## config.mk

```make
export PLATFORM = asap7
export DESIGN_NAME = clock_forward
export DESIGN_NICKNAME = d
export VERILOG_FILES = /design/src/rtl/clock_forward.sv
export SDC_FILE = /design/constraint.sdc
export NUM_CORES = 1
export LEC_CHECK = 0
export ABC_AREA = 1
export CAP_MARGIN = 20
export CORE_MARGIN = 1
export CORE_UTILIZATION = 34
export CORNER = BC
export CTS_CLUSTER_DIAMETER = 10
export DETAILED_ROUTE_END_ITERATION = 8
export DONT_BUFFER_PORTS = 1
export GPL_TIMING_DRIVEN = 0
export MAX_ROUTING_LAYER = M5
export PLACE_DENSITY = 0.5
export SYNTH_ARGS = -nofsm -noshare
export SYNTH_HDL_FRONTEND = slang
export SYNTH_SLANG_ARGS = --single-unit
```

## constraint.sdc

```tcl
# times in ps, capacitances in fF
create_clock -name clk_int -period 435 [get_ports clk_int]
set_input_delay 43.5 -clock clk_int [delete_from_list [all_inputs] [get_ports clk_int]]
set_output_delay 43.5 -clock clk_int [all_outputs]
set_load 0.5 [all_outputs]
```

## src/rtl/clock_forward.sv

```systemverilog
`default_nettype none
// ============================================================================
// Module      : clock_forward
// Description : Forwards a divided copy of clk_int to an output pin, either
//               single-ended or as a complementary pair. It supports burst
//               or free-running operation, glitch-free start/stop and
//               phase-aligned divider updates.
// Revision    : 1.0  initial release
// ============================================================================
module clock_forward #(
    parameter int DIFF        = 0,
    parameter int DIV_WIDTH   = 8,
    parameter int BURST_WIDTH = 16
) (
    input  logic                   clk_int,
    input  logic                   rst,
    input  logic                   en,
    input  logic [DIV_WIDTH-1:0]   div_val,
    input  logic [BURST_WIDTH-1:0] burst_len,
    output logic                   pin_clk_p,
    output logic                   pin_clk_n,
    output logic                   running,
    output logic                   done
);

    localparam logic [0:0] IDLE = 1'b0;
    localparam logic [0:0] RUN  = 1'b1;

    localparam logic [DIV_WIDTH-1:0]   DIV_ONE  = {{(DIV_WIDTH-1){1'b0}}, 1'b1};
    localparam logic [BURST_WIDTH-1:0] PCNT_ONE = {{(BURST_WIDTH-1){1'b0}}, 1'b1};
    localparam logic [BURST_WIDTH-1:0] PCNT_MAX = {BURST_WIDTH{1'b1}};

    logic [0:0]             state,    state_nx;
    logic                   clk_o,    clk_o_nx;
    logic [DIV_WIDTH-1:0]   cnt,      cnt_nx;
    logic [DIV_WIDTH-1:0]   div_lat,  div_lat_nx;
    logic [BURST_WIDTH-1:0] blen_lat, blen_lat_nx;
    logic [BURST_WIDTH-1:0] pcnt,     pcnt_nx;
    logic                   done_nx;
    logic                   burst_hit;

    // A burst is complete once the number of issued rising edges equals the
    // latched length; a zero length never matches, so free-running keeps going.
    assign burst_hit = (blen_lat != '0) && (pcnt == blen_lat);

    // Next-state logic. Phase boundaries happen only when cnt reaches zero,
    // and the stop decision is taken only at the end of a low phase.
    always_comb begin
        state_nx    = state;
        clk_o_nx    = clk_o;
        cnt_nx      = cnt;
        div_lat_nx  = div_lat;
        blen_lat_nx = blen_lat;
        pcnt_nx     = pcnt;
        done_nx     = 1'b0;
        case (state)
            IDLE: begin
                if (en) begin
                    state_nx    = RUN;
                    clk_o_nx    = 1'b0;
                    cnt_nx      = div_val;
                    div_lat_nx  = div_val;
                    blen_lat_nx = burst_len;
                    pcnt_nx     = '0;
                end
            end
            RUN: begin
                if (cnt != '0) begin
                    cnt_nx = cnt - DIV_ONE;
                end else if (clk_o) begin
                    // End of a high phase: always falls, even if en dropped.
                    clk_o_nx = 1'b0;
                    cnt_nx   = div_lat;
                end else if (!en || burst_hit) begin
                    // End of a low phase: stop without issuing another edge.
                    state_nx = IDLE;
                    clk_o_nx = 1'b0;
                    done_nx  = burst_hit;
                end else begin
                    // Rising toggle: the only point where div_val is picked up.
                    clk_o_nx   = 1'b1;
                    div_lat_nx = div_val;
                    cnt_nx     = div_val;
                    if (pcnt != PCNT_MAX) begin
                        pcnt_nx = pcnt + PCNT_ONE;
                    end
                end
            end
            default: begin
                state_nx = IDLE;
                clk_o_nx = 1'b0;
            end
        endcase
    end

    // State and datapath registers with synchronous reset.
    always_ff @(posedge clk_int) begin
        if (rst) begin
            state    <= IDLE;
            clk_o    <= 1'b0;
            cnt      <= '0;
            div_lat  <= '0;
            blen_lat <= '0;
            pcnt     <= '0;
            done     <= 1'b0;
        end else begin
            state    <= state_nx;
            clk_o    <= clk_o_nx;
            cnt      <= cnt_nx;
            div_lat  <= div_lat_nx;
            blen_lat <= blen_lat_nx;
            pcnt     <= pcnt_nx;
            done     <= done_nx;
        end
    end

    assign pin_clk_p = clk_o;
    assign running   = (state == RUN);

    generate
        if (DIFF != 0) begin : g_diff
            logic clk_n;
            // Separate flop for the complement so both pins switch together.
            always_ff @(posedge clk_int) begin
                if (rst) begin
                    clk_n <= 1'b1;
                end else begin
                    clk_n <= ~clk_o_nx;
                end
            end
            assign pin_clk_n = clk_n;
        end else begin : g_single
            assign pin_clk_n = 1'b0;
        end
    endgenerate

endmodule
`default_nettype wire
```

## Word-level counts from Yosys, hierarchy flattened

Cells that the tools add are included.

| cells by class | value |
|---|---|
| div/mod/pow operators | 0 |
| shift-type cells | 0 |
| equal/unequal tests | 8 |
| $lt $le $gt $ge | 0 |
| reductions and logical operators | 11 |
| bitwise logic cells | 2 |
| muxes and demuxes | 23 |
| multipliers | 0 |
| add/subtract/negate cells | 2 |

Operator list:

| operator | count |
|---|---|
| 16-bit 2-to-1 mux | 5 |
| 8-bit 2-to-1 mux | 6 |
| 16-bit case mux with 2 select lines | 1 |
| 8-bit case mux with 2 select lines | 2 |
| 16-bit by 1-bit adder with 16-bit output, second input constant | 1 |
| 16-bit equality test | 1 |
| 16-bit inequality test, second input constant | 1 |
| 16-bit nonzero test | 1 |
| 2-bit inequality test, second input constant | 4 |
| 8-bit nonzero test | 1 |
| 8-bit by 1-bit subtractor with 8-bit output, second input constant | 1 |
| 1-bit 2-to-1 mux | 7 |
| 2-bit AND reduction | 3 |
| 5-bit AND reduction | 1 |
| 5-bit OR reduction | 1 |
| 4-bit inequality test, second input constant | 1 |
| 1-bit case mux with 2 select lines | 2 |
| 4-bit AND reduction | 1 |
| 2-bit by 1-bit inequality test with 1-bit output, second input constant | 1 |
| 1-bit NOT | 2 |
| 1-bit logical AND | 1 |
| 1-bit zero test | 1 |
| 1-bit logical OR | 1 |

| storage, ports and cells | value |
|---|---|
| bits in latches | 0 |
| word-level logic and storage cells | 53 |
| flip-flop bits (word level) | 51 |
| memories | 0 |
| memory bits (read-only) | 0 |
| RAM bits | 0 |

## Logic depth before layout (Yosys ltp)

Gate-level depths: netlist (run 1).

| logic depth | value |
|---|---|
| depth after elaboration | 7 |
| gate-level depth with buffers | 12 |

## Worst setup path before layout (run 1)

Ideal clock, no wire load.

| path | value |
|---|---|
| kind | register to register |
| from | register cnt[0] |
| to | register pcnt[0] |
| setup slack | 199.8 ps |
| data arrival time | 220.8 ps |
| cell stages (with the launch flop) | 11 |
| setup time | 14.5 ps |
| cells stage by stage | DFFHQNx1 NAND2x2 NOR2x2 AND4x2 NAND2x2 OAI21x1 INVx4 NOR2x2 BUFx12f AOI21x1 AOI21x1 |

| between the ends | value |
|---|---|
| longest elaborated chain between the ends | 3 |

RTL lines:

| item | RTL line | text |
|---|---|---|
| from (decl) | 35 | `logic [DIV_WIDTH-1:0] cnt, cnt_nx;` |
| from (signal assigned) | 109 | `cnt <= cnt_nx;` |
| 8-bit nonzero test | 68 | `if (cnt != '0) begin` |
| 2-bit inequality test (no source line) | - |  |
| 5-bit AND reduction (no source line) | - |  |
| to (signal assigned) | 112 | `pcnt <= pcnt_nx;` |
| to (decl) | 38 | `logic [BURST_WIDTH-1:0] pcnt, pcnt_nx;` |

Every way passes these cells.
A chain may end at the register's enable or synchronous reset.

## Final worst setup path (run 1)

| path | value |
|---|---|
| from | register cnt[0] |
| to | register pcnt[3] |

Same word-level chain as after synthesis.

==> flow_summary.html, run 1 <==
<table>
<tr><th>Metric</th><th>Value</th></tr>
<tr><th colspan="2">Placement</th></tr>
<tr><td>Count of buffers from port buffering</td><td>0</td></tr>
<tr><td>HPWL reported at the end of detailed placement</td><td>786 um</td></tr>
<tr><td>Post-placement cell count</td><td>503</td></tr>
<tr><td>Area after DPL</td><td>55.2 um2</td></tr>
<tr><td>Post-Place Setup Slack</td><td>177 ps</td></tr>
<tr><td>GPL Wtd Cong</td><td>0.574</td></tr>
<tr><th colspan="2">Floorplan</th></tr>
<tr><td>Placeable Area</td><td>150 um2</td></tr>
<tr><td>Total die area</td><td>208 um2</td></tr>
<tr><td>Effective utilization at floorplan</td><td>35.0%</td></tr>
<tr><td>Number of ports placed on the die boundary</td><td>31</td></tr>
<tr><td>Die width</td><td>14.4 um</td></tr>
<tr><td>Total number of placement rows</td><td>45</td></tr>
<tr><td>Die outline height</td><td>14.4 um</td></tr>
<tr><th colspan="2">Setup path</th></tr>
<tr><td>Critical path data required time</td><td>470 ps</td></tr>
<tr><td>Arrival @ worst endpoint</td><td>299 ps</td></tr>
<tr><td>Kind of launch point of the worst setup path</td><td>flip-flop</td></tr>
<tr><td>Category of the worst setup path capture point</td><td>flip-flop</td></tr>
<tr><td>Critical path start-end classification</td><td>flip-flop to flip-flop</td></tr>
<tr><td>Worst setup path startpoint</td><td>cnt[0]$_SDFFE_PP0P_</td></tr>
<tr><td>Worst r2r src</td><td>cnt[0]$_SDFFE_PP0P_</td></tr>
<tr><td>Maximum net fanout on the critical path</td><td>10</td></tr>
<tr><th colspan="2">Synthesis</th></tr>
<tr><td>Proportion of netlist area held by the largest area contributor</td><td>28.3%</td></tr>
<tr><td>Share of async-settable or async-resettable flops after synthesis</td><td>0%</td></tr>
<tr><td>Cell area after technology mapping</td><td>52.6 um2</td></tr>
<tr><td>Synth Flop Type</td><td>DFFHQNx1_ASAP7_75t_R</td></tr>
<tr><td>Cell type with the largest total area after synthesis</td><td>DFFHQNx1_ASAP7_75t_R</td></tr>
<tr><td>Register area share after synthesis</td><td>28.3%</td></tr>
<tr><td>Average size of a mapped cell</td><td>0.127 um2</td></tr>
<tr><td>Post-synthesis cell count</td><td>413</td></tr>
<tr><td>Number of warning messages in the yosys log</td><td>1</td></tr>
<tr><td>Number of register bits inferred by synthesis</td><td>51</td></tr>
<tr><td>Unique cell type count in the Yosys netlist</td><td>32</td></tr>
<tr><td>Most common cell in the netlist</td><td>DFFHQNx1_ASAP7_75t_R</td></tr>
<tr><td>Top cell types by occurrence after synthesis</td><td>51 x DFFHQNx1_ASAP7_75t_R, 49 x NOR2x1_ASAP7_75t_R, 48 x OAI21x1_ASAP7_75t_R, 43 x NAND2x1_ASAP7_75t_R, 41 x AOI21x1_ASAP7_75t_R</td></tr>
<tr><td>Number of nets produced by synthesis</td><td>440</td></tr>
<tr><td>Top cells by area in the synthesized netlist</td><td>DFFHQNx1_ASAP7_75t_R 28%, OAI21x1_ASAP7_75t_R 11%, AOI21x1_ASAP7_75t_R 9.1%</td></tr>
<tr><th colspan="2">STA</th></tr>
<tr><td>Setup repair after global routing missed its margin</td><td>no</td></tr>
<tr><td>Setup clock skew after layout</td><td>3.99 ps</td></tr>
<tr><td>Share of the cycle needed by the critical path after routing</td><td>60.5%</td></tr>
<tr><td>Number of max-slew violations in the final report</td><td>0</td></tr>
<tr><td>Smallest setup slack after layout</td><td>172 ps</td></tr>
<tr><td>Endpoints failing setup</td><td>0</td></tr>
<tr><td>Number of hold-slack violations in the final timing report</td><td>0</td></tr>
<tr><td>Relative max-transition margin</td><td>81.2%</td></tr>
<tr><td>Worst-Margin Slew</td><td>60.3 ps</td></tr>
<tr><td>Highest attainable clock frequency</td><td>3.80 GHz</td></tr>
<tr><td>Total Negative Setup Slacks</td><td>0 ps</td></tr>
<tr><td>Post-layout min period</td><td>263 ps</td></tr>
<tr><td>WHS</td><td>1.89 ps</td></tr>
<tr><th colspan="2">Drt</th></tr>
<tr><td>Number of detailed-route iterations in the first pass</td><td>3</td></tr>
<tr><td>Number of vias after detailed routing</td><td>3,340</td></tr>
<tr><td>Count of antenna-violating nets left after detailed routing</td><td>0</td></tr>
<tr><td>Sum of routed wire length over all layers</td><td>1020 um</td></tr>
<tr><td>DRC</td><td>0</td></tr>
<tr><td>Routed wl M3</td><td>465 um</td></tr>
<tr><td>Starting DRT DRC Count</td><td>43</td></tr>
<tr><td>Number of vias per cell</td><td>6.46</td></tr>
<tr><td>M2 Routed Length</td><td>477 um</td></tr>
<tr><td>M4 WL</td><td>59 um</td></tr>
<tr><td>Mean routed wirelength per cell</td><td>1.98 um</td></tr>
<tr><th colspan="2">CTS</th></tr>
<tr><td>H-Tree Level Count</td><td>2</td></tr>
<tr><td>Skew-Pair Late Insertion Delay</td><td>46 ps</td></tr>
<tr><td>CTS clk-pin slew, worst paths</td><td>23 ps</td></tr>
<tr><td>Clock tree from TritonCTS</td><td>built</td></tr>
<tr><td># clock sinks</td><td>51</td></tr>
<tr><td>Clock Path Buffers</td><td>2</td></tr>
<tr><td>Quantity of gates resized following cts</td><td>0</td></tr>
<tr><td>Master cell of the clock root buffer</td><td>BUFx4_ASAP7_75t_R</td></tr>
<tr><td>CTS Buf Count</td><td>5</td></tr>
<tr><td>Post-CTS Repair Setup Buffers</td><td>0</td></tr>
<tr><td>Number of buffers added to fix hold violations after cts</td><td>3</td></tr>
<tr><th colspan="2">Worst hold path</th></tr>
<tr><td>Worst hold-check path type</td><td>input pin to flip-flop</td></tr>
<tr><td>Startpoint of the worst hold path</td><td>div_val[6]</td></tr>
<tr><th colspan="2">Global routing</th></tr>
<tr><td>M2 layer usage reported by global route</td><td>15.3%</td></tr>
<tr><td>M4 routing resource usage after global routing</td><td>1.90%</td></tr>
<tr><td>Grt peak-use layer</td><td>M2</td></tr>
<tr><td>Via count of the first global-routing pass</td><td>3,115</td></tr>
<tr><td>Total routing usage reported by global routing</td><td>8.04%</td></tr>
<tr><td>Global-route wire length before repair</td><td>1620 um</td></tr>
<tr><td>Total grt overflow</td><td>0</td></tr>
<tr><td>Global routing usage on M3</td><td>11.5%</td></tr>
<tr><td>Maximum number of pins on one net before global-route repair</td><td>17</td></tr>
<tr><th colspan="2">Cells and area</th></tr>
<tr><td>Growth of design area from synthesis to finish</td><td>7.37%</td></tr>
<tr><td>Final core occ</td><td>37.6%</td></tr>
<tr><td>Antenna cell count</td><td>0</td></tr>
<tr><td># nets final</td><td>453</td></tr>
<tr><td>Fraction of layout instances using a drive strength above 1</td><td>26.5%</td></tr>
<tr><td>Final instance area</td><td>56.5 um2</td></tr>
<tr><td>Post-route insts no fill</td><td>517</td></tr>
<tr><th colspan="2">Flow run</th></tr>
<tr><td>Reported max-cap violation count</td><td>0</td></tr>
<tr><th colspan="2">Pwr</th></tr>
<tr><td>VDD IR-drop max</td><td>0.00200 V</td></tr>
<tr><td>P_leak</td><td>33.0 nW</td></tr>
<tr><td>Power per unit of standard cell area</td><td>8460 mW/mm2</td></tr>
<tr><td>Sum of internal, switching and leakage power</td><td>478 uW</td></tr>
<tr><th colspan="2">Outcome</th></tr>
<tr><td>Outcome</td><td>finished clean</td></tr>
</table>
[flip-flops by register name (all words and copies together) (netlist names)]
register,cells
pcnt,16
done,1
blen_lat,16
pin_clk_p,1
cnt,8
div_lat,8
running,1
[layer usage]
layer | share of wire, % | vias to the layer above
M1 | - | 1379
M2 | 47 | 1846
M3 | 45 | 98
M4 | 5.8 | 17
M5 | 1.9 | 0
M6 | 0 | 0
M7 | 0 | -
[final cells by class]
type / count / area (um2)
well taps: 90 / 2.62
clock inverters: 2 / 0.190
inverters: 39 / 1.75
repair buffers: 6 / 0.437
fillers: 755 / 93.8
flip-flops and latches: 51 / 14.9
multi-input cells: 297 / 33.7
plain buffers: 25 / 2.27
tie cells: 1 / 0.0437
clock buffers: 6 / 0.627
[critical path: stages, from the launching register on]
cell                  delay (ps)
DFFHQNx1_ASAP7_75t_R          55
NAND2x2_ASAP7_75t_R           11
NOR2x2_ASAP7_75t_R            15
AND4x2_ASAP7_75t_R            33
NAND2x2_ASAP7_75t_R           18
OAI21x1_ASAP7_75t_R           22
INVx4_ASAP7_75t_R             17
NOR2x2_ASAP7_75t_R            26
BUFx12f_ASAP7_75t_R           22
AOI21x1_ASAP7_75t_R           11
AOI21x1_ASAP7_75t_R           10
[report_power, final]
group	total, mW	switching (mW)	internal, mW
registers	0.211	0.0158	0.195
clock network	0.102	0.0649	0.0369
logic	0.165	0.0954	0.0693
total	0.478	0.176	0.302
[layout by cell type, fill, tap and decap left out, types with 17 or more instances in the layout]
master	count
NAND2x1_ASAP7_75t_R	43
NOR2x1_ASAP7_75t_R	49
AOI21x1_ASAP7_75t_R	41
BUFx2_ASAP7_75t_R	24
INVx1_ASAP7_75t_R	38
XOR2x2_ASAP7_75t_R	19
OAI21x1_ASAP7_75t_R	48
NAND3x1_ASAP7_75t_R	23
AND2x2_ASAP7_75t_R	17
DFFHQNx1_ASAP7_75t_R	51
[path summary, 6_finish.rpt]
kind | end | slack, ps | cells after the start
worst max register to register | pcnt[3]$_SDFFE_PP0P_ | 172 | 10
worst max-delay path | pcnt[3]$_SDFFE_PP0P_ | 172 | 10
worst min register to register | div_lat[4]$_SDFFE_PP0P_ | 46 | 3
worst min-delay path | div_lat[6]$_SDFFE_PP0P_ | 2 | 2
[cell families after synthesis]
logic type / Yosys count / share of synthesized area (%)
xor+xnor: 22 / 6.71
compound gates: 125 / 27.4
buf+inv: 64 / 7.65
flops: 51 / 28.3
other cells: 1 / 0.0831
simple gates: 150 / 29.9
Note: power is estimated with default switching activity, not from simulation.
==> run 2: changes to the inputs <==
==> constraint.sdc (replaced) <==
# times in ps, capacitances in fF
create_clock -name clk_int -period 260 [get_ports clk_int]
set_input_delay 26 -clock clk_int [delete_from_list [all_inputs] [get_ports clk_int]]
set_output_delay 26 -clock clk_int [all_outputs]
set_load 0.5 [all_outputs]
==> run 2 against run 1 <==
Cell count up 9.1%. Power is 73% higher. Fmax increased by 4.6%. Critical path depth stayed put.
==> flow_summary.html, run 2 (same netlist as run 1, synthesis figures left out) <==
<table>
<tr><th>Metric</th><th>Value</th></tr>
<tr><th colspan="2">Drt</th></tr>
<tr><td>Number of detailed-route iterations in the first pass</td><td>4</td></tr>
<tr><td>Number of vias after detailed routing</td><td>3,522</td></tr>
<tr><td>Mean routed wirelength per cell</td><td>1.85 um</td></tr>
<tr><td>DRC</td><td>0</td></tr>
<tr><td>Routed wl M3</td><td>490 um</td></tr>
<tr><td>Number of vias per cell</td><td>6.24</td></tr>
<tr><td>Sum of routed wire length over all layers</td><td>1040 um</td></tr>
<tr><td>Top Metal Used</td><td>M5</td></tr>
<tr><td>Count of antenna-violating nets left after detailed routing</td><td>0</td></tr>
<tr><td>M4 WL</td><td>44 um</td></tr>
<tr><td>Starting DRT DRC Count</td><td>49</td></tr>
<tr><td>M2 Routed Length</td><td>488 um</td></tr>
<tr><th colspan="2">Placement</th></tr>
<tr><td>GPL Wtd Cong</td><td>0.574</td></tr>
<tr><td>Count of buffers from port buffering</td><td>0</td></tr>
<tr><td>HPWL reported at the end of detailed placement</td><td>786 um</td></tr>
<tr><td>Area after DPL</td><td>55.2 um2</td></tr>
<tr><th colspan="2">STA</th></tr>
<tr><td>Relative max-transition margin</td><td>81.8%</td></tr>
<tr><td>Number of max-slew violations in the final report</td><td>0</td></tr>
<tr><td>Post-layout min period</td><td>252 ps</td></tr>
<tr><td>Setup repair after global routing missed its margin</td><td>no</td></tr>
<tr><td>Setup clock skew after layout</td><td>4.22 ps</td></tr>
<tr><td>Highest attainable clock frequency</td><td>3.97 GHz</td></tr>
<tr><td>Share of the cycle needed by the critical path after routing</td><td>96.8%</td></tr>
<tr><td>Number of hold-slack violations in the final timing report</td><td>0</td></tr>
<tr><td>Total Negative Setup Slacks</td><td>0 ps</td></tr>
<tr><td>Worst-Margin Slew</td><td>58.2 ps</td></tr>
<tr><td>Endpoints failing setup</td><td>0</td></tr>
<tr><th colspan="2">CTS</th></tr>
<tr><td>CTS clk-pin slew, worst paths</td><td>23 ps</td></tr>
<tr><td># clock sinks</td><td>51</td></tr>
<tr><td>Skew-Pair Late Insertion Delay</td><td>46 ps</td></tr>
<tr><td>Master cell of the clock root buffer</td><td>BUFx4_ASAP7_75t_R</td></tr>
<tr><td>H-Tree Level Count</td><td>2</td></tr>
<tr><td>Clock tree from TritonCTS</td><td>built</td></tr>
<tr><td>CTS Buf Count</td><td>5</td></tr>
<tr><td>Clock Path Buffers</td><td>2</td></tr>
<tr><th colspan="2">Setup path</th></tr>
<tr><td>Worst r2r src</td><td>cnt[0]$_SDFFE_PP0P_</td></tr>
<tr><td>Category of the worst setup path capture point</td><td>flip-flop</td></tr>
<tr><td>Kind of launch point of the worst setup path</td><td>flip-flop</td></tr>
<tr><td>Worst setup path startpoint</td><td>cnt[0]$_SDFFE_PP0P_</td></tr>
<tr><td>Worst Reg2Reg Path Length in Cells</td><td>10</td></tr>
<tr><td>Arrival @ worst endpoint</td><td>295 ps</td></tr>
<tr><td>Critical path data required time</td><td>303 ps</td></tr>
<tr><td>Capture point of the critical path</td><td>pcnt[6]$_SDFFE_PP0P_</td></tr>
<tr><td>Critical path start-end classification</td><td>flip-flop to flip-flop</td></tr>
<tr><td>R2R setup slack</td><td>8 ps</td></tr>
<tr><td>Maximum net fanout on the critical path</td><td>10</td></tr>
<tr><td>Worst flop-to-flop path endpoint</td><td>pcnt[6]$_SDFFE_PP0P_</td></tr>
<tr><th colspan="2">Cells and area</th></tr>
<tr><td>Most used cells in the layout excluding fill and tap cells</td><td>67 x BUFx2_ASAP7_75t_R, 49 x NOR2x1_ASAP7_75t_R, 49 x DFFHQNx1_ASAP7_75t_R</td></tr>
<tr><td>Final instance area</td><td>60.0 um2</td></tr>
<tr><td>Fraction of layout instances using a drive strength above 1</td><td>34.2%</td></tr>
<tr><td>Largest registers</td><td>blen_lat x16, pcnt x16</td></tr>
<tr><td># nets final</td><td>500</td></tr>
<tr><td>Growth of design area from synthesis to finish</td><td>14.1%</td></tr>
<tr><td>Most common cell after layout, fill and taps aside</td><td>BUFx2_ASAP7_75t_R</td></tr>
<tr><td>Final core occ</td><td>39.9%</td></tr>
<tr><td>Antenna cell count</td><td>0</td></tr>
<tr><th colspan="2">Global routing</th></tr>
<tr><td>Global-route wire length before repair</td><td>1690 um</td></tr>
<tr><td>Total grt overflow</td><td>0</td></tr>
<tr><td>Maximum number of pins on one net before global-route repair</td><td>17</td></tr>
<tr><td>Via count of the first global-routing pass</td><td>3,374</td></tr>
<tr><td>Total routing usage reported by global routing</td><td>8.30%</td></tr>
<tr><th colspan="2">Floorplan</th></tr>
<tr><td>Effective utilization at floorplan</td><td>35.0%</td></tr>
<tr><td>Die width</td><td>14.4 um</td></tr>
<tr><td>Total number of placement rows</td><td>45</td></tr>
<tr><td>Die outline height</td><td>14.4 um</td></tr>
<tr><td>Total die area</td><td>208 um2</td></tr>
<tr><td>Placeable Area</td><td>150 um2</td></tr>
<tr><td>Number of ports placed on the die boundary</td><td>31</td></tr>
<tr><th colspan="2">Pwr</th></tr>
<tr><td>P_leak</td><td>35.6 nW</td></tr>
<tr><td>Power per unit of standard cell area</td><td>13,700 mW/mm2</td></tr>
<tr><td>Sum of internal, switching and leakage power</td><td>824 uW</td></tr>
<tr><td>VDD IR-drop max</td><td>0.00343 V</td></tr>
<tr><th colspan="2">Outcome</th></tr>
<tr><td>Outcome</td><td>finished clean</td></tr>
<tr><th colspan="2">Flow run</th></tr>
<tr><td>Reported max-cap violation count</td><td>0</td></tr>
<tr><th colspan="2">Worst hold path</th></tr>
<tr><td>Worst hold-check path type</td><td>input pin to flip-flop</td></tr>
</table>
[run 2: worst max-delay path, stage by stage (launching register included)]
cell                  delay, ps
DFFHQNx2_ASAP7_75t_R         53
NAND2x2_ASAP7_75t_R          10
NOR2x2_ASAP7_75t_R           15
AND4x2_ASAP7_75t_R           33
NAND2x2_ASAP7_75t_R          18
OAI21x1_ASAP7_75t_R          22
BUFx6f_ASAP7_75t_R           22
OAI21x1_ASAP7_75t_R          20
BUFx6f_ASAP7_75t_R           23
OAI21x1_ASAP7_75t_R          13
AOI21x1_ASAP7_75t_R           8
[run 2: cell type report]
type                    count  area, um2
plain buffers              25       2.29
clock buffers               6      0.627
clock inverters             2      0.190
fillers                   766       90.3
inverters                  39       1.75
multi-input cells         297       33.7
flip-flops and latches     51       14.9
well taps                  90       2.62
tie cells                   1     0.0437
repair buffers             53       3.91
[run 2: repair_timing]
action / 4_1_cts / 5_1_grt
pin swaps: 0 / 1
setup buffers: 0 / 3
gates resized for setup: 1 / 2
setup endpoints to repair: 3 / 15
hold buffers: 50 / 0
endpoints found under the hold margin: 33 / 0
[run 2: metal layers]
metal / vias up / track usage, %
M1: 1473 / -
M2: 1935 / 15.7
M3: 96 / 12.3
M4: 18 / 1.72
M5: 0 / 1.32
M6: 0 / -
M7: - / -
[run 2: worst min-delay path by stage]
stage	start	endpoint	slack (ps)	depth (start not counted)
floorplan	div_val[7]	div_lat[7]$_SDFFE_PP0P_	33	2
global placement	div_val[3]	div_lat[3]$_SDFFE_PP0P_	34	2
detailed placement	div_val[3]	div_lat[3]$_SDFFE_PP0P_	34	2
CTS	div_val[6]	cnt[6]$_SDFFE_PP0P_	5	5
global route	div_val[6]	cnt[6]$_SDFFE_PP0P_	6	5
finish	div_val[6]	cnt[6]$_SDFFE_PP0P_	6	5
[run 2: power breakdown]
part / switching, mW / internal, mW / leakage (nW)
Clock: 0.109 / 0.0618 / 0.614
Combinational: 0.166 / 0.133 / 26.6
Sequential: 0.0265 / 0.327 / 8.35
[run 2: through the flow]
| stage | std cells | worst slack, ps | hold WS (ps) |
|---|---|---|---|
| floorplan | 413 | 24.8 | 33.1 |
| global placement | 503 | 1.91 | 33.9 |
| detailed placement | 503 | 2.19 | 34.1 |
| CTS | 561 | 2.96 | 5.05 |
| global route | 564 | 0.391 | 5.66 |
| finish | 564 | 8.28 | 6.05 |
==> run 3: changes to the inputs <==
--- a/config.mk
+++ b/config.mk
@@ -15,7 +15,7 @@
 export DONT_BUFFER_PORTS = 1
 export GPL_TIMING_DRIVEN = 0
 export MAX_ROUTING_LAYER = M5
-export PLACE_DENSITY = 0.5
+export PLACE_DENSITY = 0.59
 export SYNTH_ARGS = -nofsm -noshare
 export SYNTH_HDL_FRONTEND = slang
 export SYNTH_SLANG_ARGS = --single-unit
==> run 3 against run 2 <==
Sequential share of layout area about the same. Register-to-register slack about the same. Combinational power about the same. Largest cell class unchanged.
==> flow_summary.html, run 3 (same netlist as run 1, synthesis figures left out) <==
<table>
<tr><th>Metric</th><th>Value</th></tr>
<tr><th colspan="2">Cells and area</th></tr>
<tr><td>Fraction of layout instances using a drive strength above 1</td><td>34.0%</td></tr>
<tr><td>Growth of design area from synthesis to finish</td><td>13.9%</td></tr>
<tr><td># nets final</td><td>500</td></tr>
<tr><td>Antenna cell count</td><td>0</td></tr>
<tr><td>Most used cells in the layout excluding fill and tap cells</td><td>66 x BUFx2_ASAP7_75t_R, 50 x DFFHQNx1_ASAP7_75t_R, 49 x NOR2x1_ASAP7_75t_R</td></tr>
<tr><td>Largest registers</td><td>blen_lat x16, pcnt x16</td></tr>
<tr><td>Most common cell after layout, fill and taps aside</td><td>BUFx2_ASAP7_75t_R</td></tr>
<tr><td>Final instance area</td><td>59.9 um2</td></tr>
<tr><td>Final core occ</td><td>39.9%</td></tr>
<tr><td>Fill cell count</td><td>749</td></tr>
<tr><th colspan="2">Drt</th></tr>
<tr><td>DRC</td><td>0</td></tr>
<tr><td>Sum of routed wire length over all layers</td><td>997 um</td></tr>
<tr><td>Mean routed wirelength per cell</td><td>1.77 um</td></tr>
<tr><td>Number of vias after detailed routing</td><td>3,549</td></tr>
<tr><td>Count of antenna-violating nets left after detailed routing</td><td>0</td></tr>
<tr><td>Number of detailed-route iterations in the first pass</td><td>3</td></tr>
<tr><td>Starting DRT DRC Count</td><td>42</td></tr>
<tr><td>Number of vias per cell</td><td>6.29</td></tr>
<tr><th colspan="2">Global routing</th></tr>
<tr><td>Total grt overflow</td><td>0</td></tr>
<tr><td>Global-route wire length before repair</td><td>1620 um</td></tr>
<tr><td>Maximum number of pins on one net before global-route repair</td><td>16</td></tr>
<tr><td>Via count of the first global-routing pass</td><td>3,329</td></tr>
<tr><td>Total routing usage reported by global routing</td><td>7.84%</td></tr>
<tr><th colspan="2">Worst hold path</th></tr>
<tr><td>Worst Hold Path Cells</td><td>4</td></tr>
<tr><td>Worst hold-check path type</td><td>input pin to flip-flop</td></tr>
<tr><td>Sink of the worst hold path</td><td>running$_SDFF_PP0_</td></tr>
<tr><td>Startpoint of the worst hold path</td><td>en</td></tr>
<tr><th colspan="2">Setup path</th></tr>
<tr><td>Worst flop-to-flop path endpoint</td><td>div_lat[0]$_SDFFE_PP0P_</td></tr>
<tr><td>Critical path data required time</td><td>295 ps</td></tr>
<tr><td>Arrival @ worst endpoint</td><td>287 ps</td></tr>
<tr><td>Category of the worst setup path capture point</td><td>flip-flop</td></tr>
<tr><td>Worst setup path startpoint</td><td>pcnt[1]$_SDFFE_PP0P_</td></tr>
<tr><td>Critical path start-end classification</td><td>flip-flop to flip-flop</td></tr>
<tr><td>Kind of launch point of the worst setup path</td><td>flip-flop</td></tr>
<tr><td>Maximum net fanout on the critical path</td><td>10</td></tr>
<tr><td>R2R setup slack</td><td>8 ps</td></tr>
<tr><td>Worst r2r src</td><td>pcnt[1]$_SDFFE_PP0P_</td></tr>
<tr><td>Worst Reg2Reg Path Length in Cells</td><td>11</td></tr>
<tr><th colspan="2">Floorplan</th></tr>
<tr><td>Number of ports placed on the die boundary</td><td>31</td></tr>
<tr><td>Effective utilization at floorplan</td><td>35.0%</td></tr>
<tr><td>Total number of placement rows</td><td>45</td></tr>
<tr><td>Placeable Area</td><td>150 um2</td></tr>
<tr><td>Die width</td><td>14.4 um</td></tr>
<tr><td>Die outline height</td><td>14.4 um</td></tr>
<tr><td>Total die area</td><td>208 um2</td></tr>
<tr><th colspan="2">STA</th></tr>
<tr><td>Number of hold-slack violations in the final timing report</td><td>0</td></tr>
<tr><td>Highest attainable clock frequency</td><td>3.97 GHz</td></tr>
<tr><td>Relative max-transition margin</td><td>81.9%</td></tr>
<tr><td>Setup clock skew after layout</td><td>3.41 ps</td></tr>
<tr><td>Post-layout min period</td><td>252 ps</td></tr>
<tr><td>WHS</td><td>2.05 ps</td></tr>
<tr><td>Number of max-slew violations in the final report</td><td>0</td></tr>
<tr><td>Worst-Margin Slew</td><td>58.0 ps</td></tr>
<tr><td>Setup repair after global routing missed its margin</td><td>no</td></tr>
<tr><td>Total Negative Setup Slacks</td><td>0 ps</td></tr>
<tr><td>Share of the cycle needed by the critical path after routing</td><td>96.9%</td></tr>
<tr><td>Endpoints failing setup</td><td>0</td></tr>
<tr><th colspan="2">CTS</th></tr>
<tr><td>Master cell of the clock root buffer</td><td>BUFx4_ASAP7_75t_R</td></tr>
<tr><td>Clock Path Buffers</td><td>2</td></tr>
<tr><td>CTS clk-pin slew, worst paths</td><td>22 ps</td></tr>
<tr><td># clock sinks</td><td>51</td></tr>
<tr><td>H-Tree Level Count</td><td>2</td></tr>
<tr><td>Clock tree from TritonCTS</td><td>built</td></tr>
<tr><td>CTS Buf Count</td><td>5</td></tr>
<tr><td>Skew-Pair Late Insertion Delay</td><td>45 ps</td></tr>
<tr><th colspan="2">Pwr</th></tr>
<tr><td>P_leak</td><td>35.4 nW</td></tr>
<tr><td>Power per unit of standard cell area</td><td>13,500 mW/mm2</td></tr>
<tr><td>VDD IR-drop max</td><td>0.00341 V</td></tr>
<tr><td>Sum of internal, switching and leakage power</td><td>811 uW</td></tr>
<tr><th colspan="2">Placement</th></tr>
<tr><td>HPWL reported at the end of detailed placement</td><td>753 um</td></tr>
<tr><td>GPL Wtd Cong</td><td>0.591</td></tr>
<tr><td>Area after DPL</td><td>55.2 um2</td></tr>
<tr><td>Count of buffers from port buffering</td><td>0</td></tr>
<tr><th colspan="2">Outcome</th></tr>
<tr><td>Outcome</td><td>finished clean</td></tr>
<tr><th colspan="2">Flow run</th></tr>
<tr><td>Reported max-cap violation count</td><td>0</td></tr>
</table>
## run 3: changes by cell type in the layout (fill, tap and decap cells not counted)
| cell | change |
|---|---|
| DFFHQNx2_ASAP7_75t_R | -1 |
| BUFx2_ASAP7_75t_R | -1 |
| INVx3_ASAP7_75t_R | +1 |
| BUFx4f_ASAP7_75t_R | -1 |
| DFFHQNx1_ASAP7_75t_R | +1 |
| INVx6_ASAP7_75t_R | -1 |
| BUFx3_ASAP7_75t_R | +2 |
## run 3: area by class of cell
cell class	count	area, um2	area share [%]
tie	1	0.0437	0.0730
multi-input combinational	297	33.7	56.2
inverter	39	1.75	2.92
sequential	51	14.9	24.8
clock buffer	6	0.583	0.973
timing repair buffer	53	3.94	6.57
tap	90	2.62	4.38
buffer	25	2.29	3.82
clock inverter	2	0.146	0.243
## run 3: worst max-delay path by stage
stage	end	slack (ps)	depth (start not counted)
after detailed placement	pcnt[2]$_SDFFE_PP0P_	4	10
after global placement	pcnt[1]$_SDFFE_PP0P_	5	10
final	div_lat[0]$_SDFFE_PP0P_	8	11
after floorplan	pcnt[0]$_SDFFE_PP0P_	25	10
after CTS	pcnt[0]$_SDFFE_PP0P_	1	10
after global routing	div_lat[2]$_SDFFE_PP0P_	0.2	11
## run 3: power by group
group,switching [mW],internal [mW],total [mW]
registers,0.0261,0.327,0.353
logic,0.166,0.134,0.300
clock network,0.102,0.0557,0.157
total,0.294,0.517,0.811
## run 3: timing repair
| action | CTS | global route |
|---|---|---|
| endpoints found under the hold margin | 33 | 1 |
| endpoints found under the setup margin | 0 | 19 |
| resized for setup | 0 | 2 |
| setup buffers | 0 | 5 |
| hold buffers | 47 | 1 |
## run 3: stage by stage
| stage | cells | worst slack, ps |
|---|---|---|
| after floorplan | 413 | 24.8 |
| after detailed placement | 503 | 3.87 |
| final | 564 | 8.04 |
| after global routing | 564 | 0.224 |
| after CTS | 558 | 1.34 |
| after global placement | 503 | 4.58 |
## run 3: layer usage
layer / vias up / wire length [um] / track usage, % / share of wire [%]
M1: 1474 / - / - / -
M2: 1951 / 449 / 14.3 / 45
M3: 103 / 481 / 11.8 / 48
M4: 21 / 42 / 1.66 / 4.2
M5: 0 / 23 / 1.51 / 2.3
M6: 0 / 0 / - / 0
M7: - / 0 / - / 0
## run 3: critical path: stages (launching register included)
cell	delay [ps]
DFFHQNx1_ASAP7_75t_R	56
XOR2x2_ASAP7_75t_R	32
NOR2x1_ASAP7_75t_R	10
NAND2x1_ASAP7_75t_R	13
NOR2x1_ASAP7_75t_R	10
NAND2x1_ASAP7_75t_R	11
OAI21x1_ASAP7_75t_R	11
OAI21x1_ASAP7_75t_R	29
BUFx3_ASAP7_75t_R	34
NAND3x1_ASAP7_75t_R	9
BUFx2_ASAP7_75t_R	16
AOI21x1_ASAP7_75t_R	7
